`src/rtl/rf_writeback_arbiter.sv`:
```
// rf_writeback_arbiter
//   Collects completed results from the ALU, FPU and load unit and serialises
//   them onto the single register-file write port, one write per cycle.
//   Each producer feeds a DEPTH-entry FIFO. A fixed-priority arbiter
//   (mem > fpu > alu) drains the FIFOs. A source that has lost arbitration
//   STARVE_LIMIT times in a row becomes urgent and beats non-urgent sources.
//
// Ports
//   clk, rstn                   clock (rising edge), async active-low reset
//   {alu,fpu,mem}_valid/_ready  per-producer handshake (transfer on valid & ready)
//   {alu,fpu,mem}_fmode/_reg/_data  destination file, register, result
//   wenable/wfmode/wreg/wdata   registered register-file write port
//   chk_fmode/chk_reg           pending-write query from issue
//   chk_pending                 query hits a buffered or outgoing write (combinational)
//   idle                        all FIFOs empty and no write on the port
module rf_writeback_arbiter #(
  parameter int DEPTH        = 2,
  parameter int STARVE_LIMIT = 4
) (
  input  logic        clk,
  input  logic        rstn,
  input  logic        alu_valid,
  output logic        alu_ready,
  input  logic        alu_fmode,
  input  logic [4:0]  alu_reg,
  input  logic [31:0] alu_data,
  input  logic        fpu_valid,
  output logic        fpu_ready,
  input  logic        fpu_fmode,
  input  logic [4:0]  fpu_reg,
  input  logic [31:0] fpu_data,
  input  logic        mem_valid,
  output logic        mem_ready,
  input  logic        mem_fmode,
  input  logic [4:0]  mem_reg,
  input  logic [31:0] mem_data,
  output logic        wenable,
  output logic        wfmode,
  output logic [4:0]  wreg,
  output logic [31:0] wdata,
  input  logic        chk_fmode,
  input  logic [4:0]  chk_reg,
  output logic        chk_pending,
  output logic        idle
);
  localparam int AW  = $clog2(DEPTH);
  localparam int PW  = AW + 1;
  localparam int EW  = 38;  // {fmode, reg[4:0], data[31:0]}
  localparam int NS  = 3;
  localparam int ALU = 0;
  localparam int FPU = 1;
  localparam int MEM = 2;

  logic [NS-1:0]          in_valid;
  logic [NS-1:0][EW-1:0]  in_entry;
  logic [EW-1:0]          fifo_q [NS][DEPTH];
  logic [NS-1:0][PW-1:0]  wr_ptr_q, wr_ptr_d, rd_ptr_q, rd_ptr_d, count;
  logic [NS-1:0][3:0]     wait_q, wait_d;
  logic [NS-1:0]          nonempty, full, push, urgent, cand, grant;
  logic [EW-1:0]          sel;
  logic                   wenable_q, wenable_d, wfmode_q, wfmode_d;
  logic [4:0]             wreg_q, wreg_d;
  logic [31:0]            wdata_q, wdata_d;
  logic                   hit;
  logic [PW-1:0]          idx;

  assign in_valid      = {mem_valid, fpu_valid, alu_valid};
  assign in_entry[ALU] = {alu_fmode, alu_reg, alu_data};
  assign in_entry[FPU] = {fpu_fmode, fpu_reg, fpu_data};
  assign in_entry[MEM] = {mem_fmode, mem_reg, mem_data};

  // Occupancy comes from registered pointers only, so ready never reflects
  // a same-cycle pop.
  always_comb begin
    for (int s = 0; s < NS; s++) begin
      count[s]    = wr_ptr_q[s] - rd_ptr_q[s];
      nonempty[s] = (count[s] != '0);
      full[s]     = (count[s] == PW'(DEPTH));
      push[s]     = in_valid[s] & ~full[s];
    end
  end

  assign alu_ready = ~full[ALU];
  assign fpu_ready = ~full[FPU];
  assign mem_ready = ~full[MEM];

  // Urgent sources form the candidate set when any exist; otherwise every
  // non-empty source competes. Fixed priority then picks one.
  always_comb begin
    urgent = '0;
    grant  = '0;
    for (int s = 0; s < NS; s++)
      urgent[s] = nonempty[s] && (wait_q[s] >= 4'(STARVE_LIMIT));
    cand = (|urgent) ? urgent : nonempty;
    if (cand[MEM])      grant[MEM] = 1'b1;
    else if (cand[FPU]) grant[FPU] = 1'b1;
    else if (cand[ALU]) grant[ALU] = 1'b1;
  end

  always_comb begin
    sel = '0;
    for (int s = 0; s < NS; s++)
      if (grant[s]) sel = fifo_q[s][rd_ptr_q[s][AW-1:0]];
  end

  always_comb begin
    for (int s = 0; s < NS; s++) begin
      wr_ptr_d[s] = wr_ptr_q[s] + PW'(push[s]);
      rd_ptr_d[s] = rd_ptr_q[s] + PW'(grant[s]);
      if (grant[s] || !nonempty[s]) wait_d[s] = 4'd0;
      else if (wait_q[s] == 4'd15)  wait_d[s] = 4'd15;
      else                          wait_d[s] = wait_q[s] + 4'd1;
    end
  end

  // Integer x0 is popped like any entry but never strobes the write port.
  always_comb begin
    wenable_d = 1'b0;
    wfmode_d  = wfmode_q;
    wreg_d    = wreg_q;
    wdata_d   = wdata_q;
    if (|grant) begin
      wenable_d                    = sel[EW-1] | (|sel[EW-2:32]);
      {wfmode_d, wreg_d, wdata_d}  = sel;
    end
  end

  always_ff @(posedge clk or negedge rstn) begin
    if (!rstn) begin
      wr_ptr_q  <= '0;
      rd_ptr_q  <= '0;
      wait_q    <= '0;
      wenable_q <= 1'b0;
      wfmode_q  <= 1'b0;
      wreg_q    <= '0;
      wdata_q   <= '0;
    end else begin
      wr_ptr_q  <= wr_ptr_d;
      rd_ptr_q  <= rd_ptr_d;
      wait_q    <= wait_d;
      wenable_q <= wenable_d;
      wfmode_q  <= wfmode_d;
      wreg_q    <= wreg_d;
      wdata_q   <= wdata_d;
    end
  end

  // FIFO storage: validity is tracked by the pointers, so no reset needed.
  always_ff @(posedge clk) begin
    for (int s = 0; s < NS; s++)
      if (push[s]) fifo_q[s][wr_ptr_q[s][AW-1:0]] <= in_entry[s];
  end

  // Walk each FIFO from its head; only the first count[s] slots are live.
  always_comb begin
    hit = 1'b0;
    idx = '0;
    for (int s = 0; s < NS; s++) begin
      for (int k = 0; k < DEPTH; k++) begin
        idx = rd_ptr_q[s] + PW'(k);
        if ((PW'(k) < count[s]) &&
            (fifo_q[s][idx[AW-1:0]][EW-1:32] == {chk_fmode, chk_reg}))
          hit = 1'b1;
      end
    end
    if (wenable_q && ({wfmode_q, wreg_q} == {chk_fmode, chk_reg})) hit = 1'b1;
    if (!chk_fmode && (chk_reg == 5'd0)) hit = 1'b0;
  end

  assign chk_pending = hit;
  assign wenable     = wenable_q;
  assign wfmode      = wfmode_q;
  assign wreg        = wreg_q;
  assign wdata       = wdata_q;
  assign idle        = ~(|nonempty) & ~wenable_q;

endmodule
```
`config.mk`:
```
export PLATFORM = asap7
export DESIGN_NAME = rf_writeback_arbiter
export DESIGN_NICKNAME = d
export VERILOG_FILES = /design/src/rtl/rf_writeback_arbiter.sv
export SDC_FILE = /design/constraint.sdc
export NUM_CORES = 1
export LEC_CHECK = 0
export ABC_AREA = 1
export BUFFER_PORTS_ARGS = -buffer_cell BUFx2_ASAP7_75t_R
export CORE_MARGIN = 1.5
export CORE_UTILIZATION = 64
export CORNER = TC
export DETAILED_ROUTE_END_ITERATION = 10
export GPL_ROUTABILITY_DRIVEN = 0
export GPL_TIMING_DRIVEN = 0
export PLACE_DENSITY_LB_ADDON = 0.15
export RECOVER_POWER = 25
export SLEW_MARGIN = 5
export SYNTH_ARGS = -nofsm -noshare
export SYNTH_HDL_FRONTEND = slang
export SYNTH_SLANG_ARGS = --single-unit
```
`constraint.sdc`:
```
# times in ps, capacitances in fF
create_clock -name clk -period 690 [get_ports clk]
set_input_delay 69 -clock clk [delete_from_list [all_inputs] [get_ports clk]]
set_output_delay 69 -clock clk [all_outputs]
set_load 5 [all_outputs]
```
# After elaboration in Yosys (flattened, before gate mapping)
# Memory sizes are Yosys's and may differ from the RTL's.
# Cells that the tools add are included.
# classes
add_sub_neg	15
mul	0
div_mod_pow	0
n_lt_le_gt_ge	21
eq_ne	13
n_shift	0
mux	54
bitwise	19
n_reduce_logical	29
# ops
cell	count
two-way mux 38 bit	24
two-way mux 76 bit	3
demux 38 bit (select 1 bit)	3
== test 6 bit	7
two-way mux 4 bit	6
>= comparator 2 bit, second input constant	9
NOT 1 -> 2 bit	9
two-way mux 1 bit	16
logical AND 1 bit	14
adder 2 x 1 -> 2 bit	6
adder 4 x 1 -> 4 bit, second input constant	3
== test 4 bit, second input constant	3
>= comparator 4 x 3 -> 1 bit, second input constant	3
less-than comparator 1 x 2 -> 1 bit, first input constant	6
OR reduction 3 bit	3
== test 2 bit, second input constant	3
less-than comparator 2 x 1 -> 1 bit, second input constant	3
nonzero test 2 bit	3
subtractor 2 bit	3
zero test 5 bit	1
NOT 1 bit	5
OR reduction 5 bit	1
AND 1 bit	4
zero test 1 bit	4
other kinds (5)	9
# word_totals
reg_bits	63
latchBits	0
ram_bits	228
romBits	0
in_bits	125
out_inout_bits	44
n_memories	1
# memory_table
memory	words	width	read_ports	rd_clocked_by_memory_dff	wr	line	text
fifo_q	3	76	3	0	3	56	logic [EW-1:0] fifo_q [NS][DEPTH];

# Depth between registers and ports, before layout
# Gate-level depths: netlist of run 1.
# depth
ltp_word	14
ltp_mapped	12
ltp_nobuf	10

# Worst setup path before layout of run 1
# Ideal clock, no wire load.
# synth_path
kind	reg-to-output
from	register wr_ptr_q[4] (netlist name)
to	output idle
t_arrival_ps	332.9
t_required_ps	621.0
setup_slack_ps	288.1
stages_incl_launch_ff	9
cell_sequence	DFFASRHQNx1 XNOR2x1 NAND2x2 INVx3 AOI21x1 NOR2x2 NAND2x2 BUFx2 NOR2x1
# synth_via
elab_chain_len	5
# synth_lines
element	line	text
from (decl)	57	logic [NS-1:0][PW-1:0] wr_ptr_q, wr_ptr_d, rd_ptr_q, rd_ptr_d, count;
from (signal assigned)	138	wr_ptr_q <= wr_ptr_d;
subtractor 2 bit	76	count[s] = wr_ptr_q[s] - rd_ptr_q[s];
nonzero test 2 bit	77	nonempty[s] = (count[s] != '0);
OR reduction 3 bit	175	assign idle = ~(|nonempty) & ~wenable_q;
NOT 1 bit	175	
AND 1 bit	175	
to (decl)	44	output logic idle
# Every way passes these cells.

# Worst setup path after layout of run 1
# Same ends and word-level chain as after synthesis.

==> results of run 1 <==
cell type report:
cell class              instances  area, µm²
inverters                      91       4.02
multi-input cells            1051        103
flip-flops and latches        290       90.0
fillers                      1596       72.3
plain buffers                  98       7.23
tie cells                      62       2.71
repair buffers                286       20.8
clock inverters                 1     0.0729
clock buffers                  58       8.35
well taps                     130       3.79
through the flow:
step	hold slack [ps]	utilization, %
final	10.3	76.9
after global routing	6.19	76.9
after CTS	0.0156	76.7
after detailed placement	58.3	71.4
after global placement	58.1	71.4
after floorplan	47.8	-
layer usage:
metal	vias up	wire length (µm)
M1	5698	-
M2	8091	1590
M3	1042	2360
M4	179	509
M5	0	193
M6	0	0
M7	-	0
tightest hold or removal path: cells and delay by family:
family	cells	cell delay (ps)
buffers and inverters	2	32
AOI/OAI and AO/OA	1	20
synthesized netlist by cell type (2+ instances only):
library cell	count	area [µm²]
AO22x1_ASAP7_75t_R	3	0.394
NOR3x1_ASAP7_75t_R	10	1.60
DFFASRHQNx1_ASAP7_75t_R	62	23.5
BUFx3_ASAP7_75t_R	6	0.525
BUFx2_ASAP7_75t_R	92	6.71
NAND2x1_ASAP7_75t_R	16	1.40
OA21x2_ASAP7_75t_R	107	10.9
AND3x1_ASAP7_75t_R	12	1.05
AND2x2_ASAP7_75t_R	45	3.94
AO21x1_ASAP7_75t_R	285	24.9
AND4x1_ASAP7_75t_R	4	0.408
XNOR2x2_ASAP7_75t_R	13	2.08
OAI21x1_ASAP7_75t_R	47	5.48
OR2x2_ASAP7_75t_R	43	3.76
AOI22x1_ASAP7_75t_R	25	3.65
NAND2x2_ASAP7_75t_R	3	0.437
OR4x1_ASAP7_75t_R	2	0.204
NOR2x1_ASAP7_75t_R	350	30.6
XOR2x2_ASAP7_75t_R	50	8.02
NAND3x1_ASAP7_75t_R	7	1.12
AOI21x1_ASAP7_75t_R	15	1.75
INVx1_ASAP7_75t_R	89	3.89
DFFHQNx1_ASAP7_75t_R	228	66.5
OR3x1_ASAP7_75t_R	8	0.700
sequential cells by signal (all words and copies together) (netlist names):
register and flops:
wreg 5, wait_q 11, wr_ptr_q 6, fifo_q 228
wdata 32, wfmode 1, wenable 1, rd_ptr_q 6
kinds of logic after synthesis:
kind of cell,synth area share [%]
and+or+nand+nor,22.2
AOI/OAI and AO/OA,23.3
DFF,44.0
buffers and inverters,5.50
xor gates and xnor gates,5.02
other,0.0214
how the worst min path moves through the flow:
| stage | endpoint | slack (ps) |
|---|---|---|
| after floorplan | rd_ptr_q[0] | 48 |
| after global placement | wdata[25] | 58 |
| after CTS | fifo_q[0][190] | 0.02 |
| after detailed placement | wdata[16] | 58 |
| after global routing | fifo_q[0][19] | 6 |
| final | fifo_q[0][47] | 10 |
repair_timing:
action | in CTS | in global routing
endpoints found under the hold margin | 224 | 10
hold buffers | 113 | 4
resized for setup | 0 | 0
==> run summary, run 1 <==
==============================================================================
Cell Area, Placed                                                      223 µm²
Total core area                                                        313 µm²
Vias in the first global route                                           14100
Setup violators final                                                        0
Critical Path End Type                                             output port
Category of the most critical setup path                               reg2out
Final period util                                                        82.2%
Count of H-tree levels built during CTS                                      2
Portion of the post-synthesis area used by sequential elements           44.0%
Horizontal extent of the die                                           20.9 µm
Hold WC Path Type                                                       in2reg
Violation count after the first detailed-routing iteration                 356
Source of the worst register-to-register timing path               wr_ptr_q[4]
Number of instances on the worst hold path                                   3
Grt peak-use layer                                                          M2
Effective utilization at floorplan                                       65.5%
Sinks on the clock net                                                     290
M3 usage in global routing                                               27.3%
Finished Layout Cells                                                     2067
Max Clock Freq                                                        1.76 GHz
Measured slew at the worst slew-check pin                               131 ps
Top_reg_cell synth                                                DFFHQNx1_ASAP7_75t_R
Total number of yosys warnings                                               2
Final hold violations                                                        0
Diode count                                                                  0
Setup repair after global routing missed its margin                      false
Post-DR wirelength/cell                                                2.25 µm
Global-route usage over all layers                                       12.7%
Internal reg-to-reg setup slack                                         268 ps
Worst-path maximum fanout                                                   10
Peak per-stage delay on the critical path                                84 ps
Result of the run                                                    completed
Port-buffer cells                                                          167
Number of max-cap violations                                                 0
M4 routing resource usage after global routing                           2.48%
Clock tree skew after final layout                                     7.11 ps
Detailed placer's ending HPWL                                          3440 µm
Combined area of all synthesized cells                                 205 µm²
Unique masters post-synth                                                   33
Detailed-route DRC error count                                               0
Cells along the critical path                                     XNOR2x1 > NAND2x2 > INVx3 > AOI21x1 > NOR2x2 > NAND2x2 > BUFx2 > NOR2x1 > BUFx2
Critical path origin                                               wr_ptr_q[4]
Most common cell after layout, fill and taps aside                BUFx2_ASAP7_75t_R
Critical path depth in cells                                                 9
M2 Track Usage GR                                                        28.3%
Worst Hold Launch                                                  alu_data[9]
Wire length reported by the detailed router                            4650 µm
Global route overflow                                                        0
Total setup buffers inserted after CTS                                       0
Number of nets in the final layout                                        2041
Clk Latency, worst-skew pair                                             96 ps
Buffer cell driving the clock tree root                           BUFx4_ASAP7_75t_R
Area of the die                                                        436 µm²
Timing endpoint of the critical path                                      idle
Area of all placed cells without fillers                               240 µm²
Worst R2R End                                                         wdata[0]
Via count                                                                15000
CTS tree                                                                 built
Average vias per placed instance                                          7.26
Ratio of cells with drive above 1 in the final layout                    36.6%
Setup Total Neg Slack                                                     0 ps
Cell type of the slowest stage on the worst timing path           DFFASRHQNx1_ASAP7_75t_R
Post-synth ARST share                                                    21.4%
Mapped Avg Cell Area                                                 0.134 µm²
Worst path top cell family by delay                               simple AND/OR/NAND/NOR gates
Post-placement setup slack                                              231 ps
Post-layout min period                                                  567 ps
Final worst-path setup slack                                            123 ps
Synthesis-to-layout area growth                                          17.5%
IO Pins                                                                    169
Clock transition at the registers of the reported paths                  16 ps
CTS buffer count                                                            36
Routed Antenna Nets                                                          0
Maximum number of pins on one net before global-route repair                63
Clock Path Buffers                                                           3
Category of the worst setup path launch point                        flip-flop
Number of cells produced by synthesis                                     1531
Floorplan die height                                                   20.9 µm
Leading cell types in the layout, fill and taps excluded          BUFx2_ASAP7_75t_R, NOR2x1_ASAP7_75t_R, AO21x1_ASAP7_75t_R
Placed Cells                                                              1889
Worst slew margin                                                        59.1%
Pins Over Slew Limit                                                         0
Arrival time worst endpoint                                             498 ps
First-pass detailed-route iteration total                                    4
R2r worst-path depth                                                         9
Buffering stage count on the worst path with inverters included              3
Count of state elements after synthesis                                    290
Global-route wire length before repair                                 7130 µm
Placement Rows                                                              65
Crit path required time                                                 621 ps
==============================================================================
Power of run 1 is left out: the tool's default activity adds up to more than one toggle a clock period on the data nets, which glitch-free logic cannot reach.
==> inputs of run 2 (changes only) <==
- CORE_UTILIZATION: 64 -> 54
- clock period: 690 -> 510 ps (I/O delays scaled with it)
==> run summary, run 2 (same netlist as run 1, synthesis figures left out) <==
==============================================================================
Result of the run                                                    completed
Maximum number of pins on one net before global-route repair                63   unchanged
Final period util                                                        95.6%
Peak per-stage delay on the critical path                                76 ps   -9 ps
Synthesis-to-layout area growth                                          22.3%
Area of combinational cells with multiple inputs                       103 µm²   unchanged
Diode count                                                                  0   unchanged
Cells along the critical path                                     BUFx6f > INVx1 > BUFx2 > NOR2x1 > AO21x1 > XOR2x2 > AND3x1 > AND3x1 > NOR3x1 > AOI21x1 > BUFx2
Worst-path maximum fanout                                                   10   unchanged
M4 routing resource usage after global routing                           2.74%   +0.26 points
Critical path depth in cells                                                11   +2
IO Pins                                                                    169   unchanged
Category of the worst setup path launch point                        flip-flop
Source of the worst register-to-register timing path               rd_ptr_q[4]
Measured slew at the worst slew-check pin                               136 ps   +4.90 ps
Sinks on the clock net                                                     290   unchanged
Category of the most critical setup path                               reg2out
CTS tree                                                                 built
Post-layout min period                                                  488 ps
Setup repair after global routing missed its margin                      false
Vias in the first global route                                           14300   +2.1%
Ratio of cells with drive above 1 in the final layout                    40.4%   +3.9 points
Detailed-route DRC error count                                               0   unchanged
Area of the die                                                        505 µm²   +16%
Number of nets in the final layout                                        2166   +6.1%
Routed length on M2                                                    1770 µm   +11%
Arrival time worst endpoint                                             437 ps   -62 ps
Max Clock Freq                                                        2.05 GHz
Area of all placed cells without fillers                               250 µm²   +4.1%
Post-DR wirelength/cell                                                2.15 µm   -4.4%
Horizontal extent of the die                                           22.5 µm   +7.6%
Global route overflow                                                        0   unchanged
Setup violators final                                                        0   unchanged
Clock transition at the registers of the reported paths                  16 ps   about the same
Buffering stage count on the worst path with inverters included              4   +1
Pins Over Slew Limit                                                         0   unchanged
Fill cells                                                                2048   +28%
Average vias per placed instance                                          6.84   -5.8%
Timing endpoint of the critical path                               chk_pending
Buffer cell driving the clock tree root                           BUFx4_ASAP7_75t_R
Total core area                                                        373 µm²   +19%
First-pass detailed-route iteration total                                    4   unchanged
Number of max-cap violations                                                 0   unchanged
Most common cell after layout, fill and taps aside                BUFx2_ASAP7_75t_R
Crit path required time                                                 459 ps   -162 ps
Worst hold slack across all endpoints                                  7.77 ps   -2.55 ps
Hold WC Path Type                                                       in2reg
R2r worst-path depth                                                        11   +2
Critical Path End Type                                             output port
Via count                                                                15100   +0.59%
Final hold violations                                                        0   unchanged
Floorplan die height                                                   22.5 µm   +7.6%
Wire length reported by the detailed router                            4750 µm   +2.0%
Setup Total Neg Slack                                                     0 ps   unchanged
Effective utilization at floorplan                                       54.9%   -11 points
M3 usage in global routing                                               23.4%   -3.9 points
Clk Latency, worst-skew pair                                            100 ps   +4 ps
Grt peak-use layer                                                          M2
Worst path top cell family by delay                               buffers and inverters
Internal reg-to-reg setup slack                                          93 ps   -175 ps
Clock Path Buffers                                                           3   unchanged
Port-buffer cells                                                          167   unchanged
Clock tree skew after final layout                                     8.54 ps   +1.43 ps
Largest register FFs                                                       228   unchanged
Worst slew margin                                                        57.6%   -1.5 points
Detailed placer's ending HPWL                                          3560 µm   +3.5%
Cell Area, Placed                                                      224 µm²   +0.16%
Cell type of the slowest stage on the worst timing path           DFFASRHQNx1_ASAP7_75t_R
Total length of routed M4 wires                                         436 µm   -14%
Count of H-tree levels built during CTS                                      2   unchanged
Critical path origin                                               rd_ptr_q[4]
Final core utilization                                                   67.2%   -9.7 points
Routed Antenna Nets                                                          0   unchanged
Placement Rows                                                              71   +9.2%
Worst R2R End                                                          wenable
Global-route usage over all layers                                       11.2%   -1.5 points
Violation count after the first detailed-routing iteration                 312   -12%
Leading cell types in the layout, fill and taps excluded          BUFx2_ASAP7_75t_R, NOR2x1_ASAP7_75t_R, AO21x1_ASAP7_75t_R
Area occupied by registers                                            90.0 µm²   unchanged
M2 Track Usage GR                                                        25.2%   -3.0 points
M3 layer wire length in the routed design                              2350 µm   -0.13%
Global-route wire length before repair                                 7290 µm   +2.4%
CTS buffer count                                                            36   unchanged
==============================================================================
run 2: cell types whose count changed in the layout (fill, tap and decap cells not counted):
cell                before  now
INVx6_ASAP7_75t_R        0    1
BUFx24_ASAP7_75t_R       2    1
BUFx4f_ASAP7_75t_R       2    8
BUFx10_ASAP7_75t_R       0    2
INVx3_ASAP7_75t_R        2    3
BUFx3_ASAP7_75t_R        6   12
INVx1_ASAP7_75t_R       89   90
BUFx2_ASAP7_75t_R      396  505
BUFx6f_ASAP7_75t_R       0    1
BUFx4_ASAP7_75t_R        5    6
run 2: through the flow:
step	worst slack [ps]	instances
floorplan	126	1592
global placement	71.5	1901
detailed placement	70.7	1901
CTS	2.43	2196
global route	0.188	2206
finish	22.3	2206
run 2: cell type report:
| cell class | instances | share of cell area, % |
|---|---|---|
| Clock inverter | 4 | 0.122 |
| Buffer | 97 | 2.91 |
| Sequential cell | 290 | 35.9 |
| Multi-Input combinational cell | 1051 | 41.3 |
| Tap cell | 142 | 1.65 |
| Tie cell | 62 | 1.08 |
| Timing Repair Buffer | 412 | 12.0 |
| Clock buffer | 57 | 3.37 |
| Inverter | 91 | 1.61 |
run 2: layer usage:
| metal | vias to the layer above | part of all wire [%] |
|---|---|---|
| M1 | 5949 | - |
| M3 | 776 | 50 |
| M6 | 0 | 0 |
| M4 | 169 | 9.2 |
| M2 | 8204 | 37 |
| M7 | - | 0 |
| M5 | 0 | 4.0 |
run 2: worst reg2reg max path, stage by stage (launching register included):
cell	delay (ps)
DFFASRHQNx1_ASAP7_75t_R	76
BUFx3_ASAP7_75t_R	30
XOR2x2_ASAP7_75t_R	32
OAI21x1_ASAP7_75t_R	14
NAND3x1_ASAP7_75t_R	21
AOI21x1_ASAP7_75t_R	32
NOR2x1_ASAP7_75t_R	47
BUFx2_ASAP7_75t_R	60
AOI21x1_ASAP7_75t_R	29
NAND2x1_ASAP7_75t_R	23
NOR2x1_ASAP7_75t_R	16
NAND3x1_ASAP7_75t_R	19
run 2: how the worst min path moves through the flow:
stage / startpoint / end / cells past startpoint / slack (ps)
2_1_floorplan: rstn / rd_ptr_q[0] / 0 / 30
3_3_place_gp: wdata[25] / wdata[25] / 1 / 58
3_5_place_dp: wdata[7] / wdata[7] / 1 / 58
4_1_cts: alu_data[19] / fifo_q[0][57] / 4 / 2
5_1_grt: alu_data[18] / fifo_q[0][18] / 4 / 0.08
6_report: alu_data[9] / fifo_q[0][9] / 4 / 8
run 2: what timing repair did:
action                                 in CTS  in global routing
hold buffers                              231                  6
setup endpoints to repair                   2                  2
setup buffers                               3                  3
pin swaps                                   1                  0
resized for setup                           2                  3
endpoints found under the hold margin     231                 30
Power of run 2 is left out for the same reason.
==> inputs of run 3 (changes only) <==
- MAX_ROUTING_LAYER: default -> M5
- SETUP_SLACK_MARGIN: default -> 50.0
==> run summary, run 3 (same netlist as run 1, synthesis figures left out) <==
===========================================================================
Final period util                                                     89.9%   -5.8 points
First-pass detailed-route iteration total                                 4   unchanged
Crit path required time                                              459 ps   about the same
Clk Latency, worst-skew pair                                         100 ps   about the same
Diode count                                                               0   unchanged
Post-layout min period                                               458 ps   -29.5 ps
Hold WC Path Type                                                    in2reg
Most common cell after layout, fill and taps aside             BUFx2_ASAP7_75t_R
Count of H-tree levels built during CTS                                   2   unchanged
Critical Path End Type                                          output port
Arrival time worst endpoint                                          407 ps   -29 ps
Measured slew at the worst slew-check pin                            141 ps   +5.26 ps
M3 layer wire length in the routed design                           2390 µm   +1.4%
Global-route usage over all layers                                    14.7%   +3.5 points
Routed Antenna Nets                                                       0   unchanged
CTS buffer count                                                         36   unchanged
IO Pins                                                                 169   unchanged
Worst path most repeated cell                                  BUFx3_ASAP7_75t_R
Clock transition at the registers of the reported paths               16 ps   about the same
Area of combinational cells with multiple inputs                    103 µm²   unchanged
Number of nets in the final layout                                     2181   +0.69%
Leading cell types in the layout, fill and taps excluded       BUFx2_ASAP7_75t_R, NOR2x1_ASAP7_75t_R, AO21x1_ASAP7_75t_R
Clock tree skew after final layout                                  8.41 ps   -0.130 ps
Cell type of the slowest stage on the worst timing path        DFFASRHQNx1_ASAP7_75t_R
Worst slew margin                                                     55.9%   -1.6 points
CTS tree                                                              built
Total length of routed M4 wires                                      413 µm   -5.3%
Category of the most critical setup path                            reg2out
Sinks on the clock net                                                  290   unchanged
Pins Over Slew Limit                                                      0   unchanged
Routed length on M2                                                 1810 µm   +2.7%
Cells along the critical path                                  INVx2 > BUFx3 > NOR2x1 > AO21x1 > XOR2x2 > AND4x1 > NOR3x1 > AOI21x1 > BUFx3
Violation count after the first detailed-routing iteration              301   -3.5%
Area occupied by registers                                         90.0 µm²   unchanged
Horizontal extent of the die                                        22.5 µm   unchanged
Port-buffer cells                                                       167   unchanged
Final hold violations                                                     0   unchanged
Global-route wire length before repair                              7350 µm   +0.70%
Category of the worst setup path launch point                     flip-flop
Total core area                                                     373 µm²   unchanged
Post-DR wirelength/cell                                             2.16 µm   +0.20%
Effective utilization at floorplan                                    54.9%   unchanged
Setup violators final                                                     0   unchanged
Average vias per placed instance                                       6.83   -0.17%
Clock Path Buffers                                                        3   unchanged
Area of the die                                                     505 µm²   unchanged
Vias in the first global route                                        14300   -0.042%
Largest register FFs                                                    228   unchanged
Setup repair after global routing missed its margin                    true
Peak per-stage delay on the critical path                             77 ps   about the same
Wire length reported by the detailed router                         4790 µm   +0.88%
Detailed-route DRC error count                                            0   unchanged
Buffer cell driving the clock tree root                        BUFx4_ASAP7_75t_R
Fill cells                                                             2048   unchanged
Ratio of cells with drive above 1 in the final layout                 41.0%   +0.57 points
Max Clock Freq                                                     2.18 GHz   +6.4%
Floorplan die height                                                22.5 µm   unchanged
Via count                                                             15200   +0.51%
Maximum number of pins on one net before global-route repair             63   unchanged
Global route overflow                                                     0   unchanged
Synthesis-to-layout area growth                                       23.3%
Number of max-cap violations                                              0   unchanged
Setup Total Neg Slack                                                  0 ps   unchanged
Placement Rows                                                           71   unchanged
Worst-path maximum fanout                                                 8   -2
Result of the run                                                 completed
Detailed placer's ending HPWL                                       3560 µm   unchanged
===========================================================================
## run 3: changes by cell type in the layout (fill, tap and decap cells not counted), sizes merged
cell	before	now
BUF	566	581
## run 3: through the flow
stage	utilization [%]	cell area [µm²]	setup WS, ps	hold WS (ps)	std cells
floorplan	-	207	126	29.8	1592
global placement	60.0	224	71.4	58.1	1901
detailed placement	60.0	224	70.6	58.2	1901
CTS	67.4	251	50.1	2.05	2208
global route	67.7	252	37.5	0.0543	2221
finish	67.7	252	51.8	7.95	2221
## run 3: cell type report
| cell class | count | share of cell area (%) |
|---|---|---|
| multi-input cells | 1051 | 41.0 |
| clock inverters | 4 | 0.121 |
| tie cells | 62 | 1.07 |
| clock buffers | 57 | 3.34 |
| flip-flops and latches | 290 | 35.7 |
| inverters | 91 | 1.62 |
| repair buffers | 426 | 12.5 |
| plain buffers | 98 | 3.11 |
| well taps | 142 | 1.64 |
## run 3: worst paths after layout
path                       depth (start not counted)            to  slack [ps]         from
max in group asynchronous                          6     wdata[18]         366         rstn
min in group asynchronous                          5       wenable          22         rstn
max                                                9   chk_pending          52  rd_ptr_q[0]
min reg2reg                                        1      wdata[2]          58     wdata[2]
max reg2reg                                       14       wenable          64  rd_ptr_q[4]
min                                                4  fifo_q[0][9]           8  alu_data[9]
## run 3: metal layers
layer  GRT usage, %  up-vias  share of wire, %
M2             25.6     8262                38
M1                -     5979                 -
M6                -        0                 0
M7                -        -                 0
M5             2.83        0               3.7
M3             23.7      781                50
M4             2.44      153               8.6
## run 3: worst max-delay path: cells and delay by family, from the launching register on
kind,cells,cell delay [ps]
buffers and inverters,3,81
DFF,1,77
and+or+nand+nor,3,63
AOI/OAI and AO/OA,2,47
xor gates and xnor gates,1,37
## run 3: repair_timing
action | CTS | global route
setup buffers | 15 | 5
hold endpoints to repair | 231 | 30
setup endpoints to repair | 2 | 2
pin swaps | 3 | 5
hold buffers | 231 | 6
gates resized for setup | 21 | 7
Power of run 3 is left out for the same reason.
